<file path="config.mk">
export PLATFORM = asap7
export DESIGN_NAME = mult_arbiter
export DESIGN_NICKNAME = d
export VERILOG_FILES = /design/src/rtl/mult_arbiter.sv
export SDC_FILE = /design/constraint.sdc
export NUM_CORES = 1
export LEC_CHECK = 0
export ABC_AREA = 0
export BUFFER_PORTS_ARGS = -buffer_cell BUFx2_ASAP7_75t_R
export CORE_MARGIN = 0.5
export CORE_UTILIZATION = 30
export CORNER = TC
export CTS_BUF_LIST = BUFx8_ASAP7_75t_R
export DETAILED_ROUTE_END_ITERATION = 8
export SLEW_MARGIN = 25
export SYNTH_ARGS = -nofsm -noshare
export SYNTH_HDL_FRONTEND = slang
export SYNTH_SLANG_ARGS = --single-unit
</file>
<file path="constraint.sdc">
# times in ps, capacitances in fF
create_clock -name clk -period 250 [get_ports clk]
set_clock_uncertainty 15 [all_clocks]
set_input_delay 50 -clock clk [delete_from_list [all_inputs] [get_ports clk]]
set_output_delay 50 -clock clk [all_outputs]
set_load 0.5 [all_outputs]
</file>
<file path="src/rtl/mult_arbiter.sv">
`default_nettype none
// ============================================================================
// Module      : mult_arbiter
// Description : Round-robin arbiter and sequencer sharing one Booth multiplier
//               among NREQ requesters. Picks a pending request, latches that
//               requester's operands, pulses mul_start, waits for mul_valid
//               and returns the product with a one-cycle done pulse.
//               Optional watchdog on the WAIT state: define
//               MULT_ARB_TIMEOUT_EN to abort after TMO WAIT cycles with err.
// Revision    : 1.0 - initial release
// ============================================================================
module mult_arbiter #(
   parameter int nb   = 4,
   parameter int NREQ = 4,
   parameter int TMO  = 4*nb
) (
   input  logic               clk,
   input  logic               rst,
   input  logic [NREQ-1:0]    req,
   input  logic [NREQ*nb-1:0] a_in,
   input  logic [NREQ*nb-1:0] b_in,
   output logic [NREQ-1:0]    grant,
   output logic [NREQ-1:0]    done,
   output logic [2*nb-1:0]    result,
   output logic               err,
   output logic               busy,
   output logic               mul_start,
   output logic [nb-1:0]      mul_a,
   output logic [nb-1:0]      mul_b,
   input  logic               mul_valid,
   input  logic [2*nb-1:0]    mul_product
);

   localparam int PW = $clog2(NREQ);

   typedef enum logic [1:0] {
      S_IDLE  = 2'd0,
      S_ISSUE = 2'd1,
      S_WAIT  = 2'd2,
      S_RESP  = 2'd3
   } state_t;

   state_t          state;
   state_t          state_nxt;
   logic [PW-1:0]   ptr;
   logic [PW-1:0]   idx;
   logic [PW-1:0]   sel_idx;
   logic            sel_found;
   logic [NREQ-1:0] idx_onehot;
   logic            timeout_hit;

   assign idx_onehot = {{(NREQ-1){1'b0}}, 1'b1} << idx;

   // Round-robin search: first requester at or above ptr, wrapping to 0
   always_comb begin
      int j;
      j         = 0;
      sel_idx   = ptr;
      sel_found = 1'b0;
      for (int i = 0; i < NREQ; i++) begin
         j = int'(ptr) + i;
         if (j >= NREQ) begin
            j = j - NREQ;
         end
         if (!sel_found && req[j]) begin
            sel_idx   = PW'(j);
            sel_found = 1'b1;
         end
      end
   end

`ifdef MULT_ARB_TIMEOUT_EN
   localparam int CW = $clog2(TMO + 1);

   logic [CW-1:0] wait_cnt;
   logic          tmo_flag;

   assign timeout_hit = (state == S_WAIT) && !mul_valid && (wait_cnt == CW'(TMO - 1));
   assign err         = (state == S_RESP) && tmo_flag;

   // Watchdog: count WAIT cycles without mul_valid; flag an abort for RESP
   always_ff @(posedge clk or posedge rst) begin
      if (rst) begin
         wait_cnt <= '0;
         tmo_flag <= 1'b0;
      end else if (state == S_ISSUE) begin
         wait_cnt <= '0;
         tmo_flag <= 1'b0;
      end else if (state == S_WAIT) begin
         if (timeout_hit) begin
            tmo_flag <= 1'b1;
         end else if (!mul_valid) begin
            wait_cnt <= wait_cnt + CW'(1);
         end
      end
   end
`else
   // TMO is a positive count, so this is constant 0: WAIT ends only on mul_valid
   assign timeout_hit = (TMO < 0);
   assign err         = 1'b0;
`endif

   // State register
   always_ff @(posedge clk or posedge rst) begin
      if (rst) begin
         state <= S_IDLE;
      end else begin
         state <= state_nxt;
      end
   end

   // Next-state and control outputs decoded from the current state
   always_comb begin
      state_nxt = state;
      mul_start = 1'b0;
      grant     = '0;
      done      = '0;
      busy      = 1'b0;
      case (state)
         S_IDLE: begin
            if (sel_found) begin
               state_nxt = S_ISSUE;
            end
         end
         S_ISSUE: begin
            mul_start = 1'b1;
            grant     = idx_onehot;
            busy      = 1'b1;
            state_nxt = S_WAIT;
         end
         S_WAIT: begin
            grant = idx_onehot;
            busy  = 1'b1;
            if (mul_valid || timeout_hit) begin
               state_nxt = S_RESP;
            end
         end
         S_RESP: begin
            grant     = idx_onehot;
            done      = idx_onehot;
            busy      = 1'b1;
            state_nxt = S_IDLE;
         end
         default: begin
            state_nxt = S_IDLE;
         end
      endcase
   end

   // Datapath: operand latch in IDLE, product capture in WAIT, pointer advance in RESP
   always_ff @(posedge clk or posedge rst) begin
      if (rst) begin
         ptr    <= '0;
         idx    <= '0;
         mul_a  <= '0;
         mul_b  <= '0;
         result <= '0;
      end else begin
         case (state)
            S_IDLE: begin
               if (sel_found) begin
                  idx   <= sel_idx;
                  mul_a <= a_in[sel_idx*nb +: nb];
                  mul_b <= b_in[sel_idx*nb +: nb];
               end
            end
            S_WAIT: begin
               if (mul_valid) begin
                  result <= mul_product;
               end else if (timeout_hit) begin
                  result <= '0;
               end
            end
            S_RESP: begin
               ptr <= (idx == PW'(NREQ - 1)) ? '0 : idx + PW'(1);
            end
            default: begin
            end
         endcase
      end
   end

endmodule
`default_nettype wire

</file>
==> impl_metrics.yaml <==
run_status:
  outcome: "finished with violations"
  violations_in_the_final_reports: "negative setup slack"
sta:
  max_slew_margin_pct: 77.94
  max_freq_mhz: 3624
  tns_ps: -317.6
  period_needed_ps: 275.9
  setup_repair_after_global_routing_missed_its_margin: "yes"
  finalCritPeriodShare_pct: 110.4
  setup_ws_ps: -25.95
  maxSlewViolCount: 0
  tightest_slew_ps: 70.60
  timing.final.setup_violations: 19
  final_hold_viol_count: 0
power_and_ir_drop:
  report.power.total_mw: 0.8114
  total_leakage_power_nw: 24.54
  p_per_area_nw_per_um2: 24300
  vdd.ir_drop.worst_mv: 4.858
cells_and_area:
  area_growth_syn_to_layout_pct: 55.36
  final_util_pct: 47.66
  layout.cells.most_common: "BUFx2_ASAP7_75t_R"
  final_cell_mix: "63 x BUFx2_ASAP7_75t_R, 36 x BUFx3_ASAP7_75t_R, 25 x INVx1_ASAP7_75t_R"
  drive_gt1_share_pct: 48.40
  num_antenna_cells: 0
  final_non_filler_cell_area_um2: 33.39
  numnets_final: 329
cts:
  hold_buffers: 0
  clock_latency_at_the_later_pin_of_the_worst_skew_pair_ps: 45
  tritoncts: "done"
  htree_levels: 1
  clk_pin_slew_worst_paths_ps: 17
  clock_path_buffers: 2
  clk_root_buffer_cell: "BUFx8_ASAP7_75t_R"
  tritoncts.num_buffers: 3
  clock-sinks: 22
routing:
  m3RoutedLength_um: 233
  dr.pass1.iters: 2
  drt-initial-drc-count: 22
  dr.max_layer_used: "M5"
  post_drt_via_cell_ratio: 5.630
  m2Wirelength_um: 197
  final_antenna_net_count: 0
  totalWireLength_um: 488
  remaining_drc_errors: 0
  drt-wirelength-per-cell_um: 1.423
  wl_m4_um: 36
  vias: 1931
global_route:
  first_global_vias: 1930
  global_route.overflow_total: 0
  grt_start_max_net_pins: 23
  global_route.usage.total_pct: 6.851
  grt_pass1_wl_um: 788
place:
  placed_area_um2: 31.06
  dp.final_hpwl_um: 363
  place_ws_ps: -26.68
  place.gp.congestion: 0.5174
  place.port_buffers: 72
yosys:
  ys_seq_elements: 22
  synthDominantAreaCellType: "DFFASRHQNx1_ASAP7_75t_R"
  synth-seq-area-share_pct: 38.81
  post_synth_main_area_contributors: "DFFASRHQNx1_ASAP7_75t_R 39%, AOI211x1_ASAP7_75t_R 17%, AND3x1_ASAP7_75t_R 9.4%, INVx1_ASAP7_75t_R 5.3%, NAND2x1_ASAP7_75t_R 5.3%"
  mappedNetlistArea_um2: 21.49
  synth_cell_type_count: 26
  syn_inst: 155
  syn_avg_cell_area_um2: 0.1387
  yosys_top_cell_area_share_pct: 38.81
  synth.yosys.warnings: 1
die:
  die_w_um: 9.463
  row_count: 31
  initial_core_util_pct: 30.68
  placeableCoreArea_um2: 70.06
  floorplan.die_area_um2: 89.55
  boundaryPins: 74
  die_h_um: 9.463
critical_path:
  cp-start-kind: "flop"
  timing.critical_path.required_ps: 185
  worst-endpoint-arrival_ps: 211
  critical_path_class: "flop to output port"
  r2r.worst_path.cells: 6
  crit_fanout: 5
  end_kind: "output port"
min_path:
  timing.hold.worst.class: "primary input to flop"
  worst_hold_path.num_cells: 2
run:
  cap_violations: 0
[report_power, final]
| group | internal, mW | switching [mW] | leakage (nW) |
|---|---|---|---|
| registers | 0.188 | 0.0406 | 4.11 |
| clock network | 0.0543 | 0.0350 | 0.955 |
| logic | 0.280 | 0.213 | 19.5 |
| total | 0.523 | 0.289 | 24.5 |
[final cells by class]
cell class / instances / area, um^2
Multi-Input combinational cell: 97 / 11.18
Tap cell: 62 / 1.808
Fill cell: 378 / 36.67
Inverter: 26 / 1.152
Sequential cell: 22 / 8.340
Tie cell: 23 / 1.006
Timing Repair Buffer: 109 / 9.200
Clock buffer: 4 / 0.6998
[registers in the layout, indices dropped and copies added, names as in the netlist]
signal,cells
state,2
mul_b,4
ptr,2
mul_a,4
idx,2
result,8
[repair_timing]
item | in CTS | in global routing
setup buffers | 11 | 2
endpoints found under the hold margin | 0 | 0
setup endpoints to repair | 19 | 20
pin swaps | 18 | 10
gates cloned | 2 | 0
gates resized for setup | 14 | 1
[Yosys cell counts]
master and n:
AO32x1_ASAP7_75t_R 1, AO22x1_ASAP7_75t_R 2, OA21x2_ASAP7_75t_R 11, BUFx3_ASAP7_75t_R 2, BUFx6f_ASAP7_75t_R 2, TIEHIx1_ASAP7_75t_R 1, AO21x1_ASAP7_75t_R 4, OA211x2_ASAP7_75t_R 1
XOR2x2_ASAP7_75t_R 1, NOR2x1_ASAP7_75t_R 3, NAND2x1_ASAP7_75t_R 13, AOI21x1_ASAP7_75t_R 2, NAND2x2_ASAP7_75t_R 3, DFFASRHQNx1_ASAP7_75t_R 22, INVx1_ASAP7_75t_R 26, BUFx4f_ASAP7_75t_R 1
XNOR2x2_ASAP7_75t_R 1, AO221x1_ASAP7_75t_R 1, AOI22x1_ASAP7_75t_R 1, BUFx2_ASAP7_75t_R 3, AND3x1_ASAP7_75t_R 23, AND2x2_ASAP7_75t_R 2, AOI211x1_ASAP7_75t_R 21, OR2x2_ASAP7_75t_R 2
OR3x1_ASAP7_75t_R 5, TIELOx1_ASAP7_75t_R 1
[routing by layer]
metal / track usage [%] / vias to the layer above
M5: 2.267 / 0
M6: 0 / 0
M3: 13.46 / 102
M1: - / 758
M4: 2.041 / 43
M2: 15.67 / 1028
M7: 0 / -
[critical path: stages, from the launching register on]
cell                     delay (ps)
DFFASRHQNx1_ASAP7_75t_R          72
NAND2x1_ASAP7_75t_R              25
BUFx3_ASAP7_75t_R                25
AND3x1_ASAP7_75t_R               26
BUFx3_ASAP7_75t_R                17
[kinds of logic (layout without fill, tap and decap cells)]
logic type	Yosys count	after routing	synth area share (%)
XOR/XNOR	2	2	1.493
AO/OA/AOI/OAI	44	44	28.70
AND/OR/NAND/NOR	51	51	21.57
other	2	23	0.4071
flip-flops	22	22	38.81
buffers and inverters	34	139	9.023
[metrics by stage]
step	instances	hold WS [ps]
final	343	11.41
after global routing	343	11.05
after CTS	342	11.25
after detailed placement	326	47.71
after global placement	326	49.31
after floorplan	176	45.67
[final timing paths]
kind / startpoint / end / slack, ps
hold reg to reg: mul_b[2]$_DFFE_PP0P_ / mul_b[2]$_DFFE_PP0P_ / 49
setup / recovery: state[1]$_DFFE_PP0P_ / grant[3] / -26
max in group asynchronous: rst / state[1]$_DFFE_PP0P_ / 183
hold / removal: mul_product[7] / result[7]$_DFFE_PP0P_ / 11
setup reg to reg: ptr[0]$_DFFE_PP0P_ / mul_a[0]$_DFFE_PP0P_ / -17
min in group asynchronous: rst / mul_b[2]$_DFFE_PP0P_ / 14
Power figures use the tool's default switching activity.
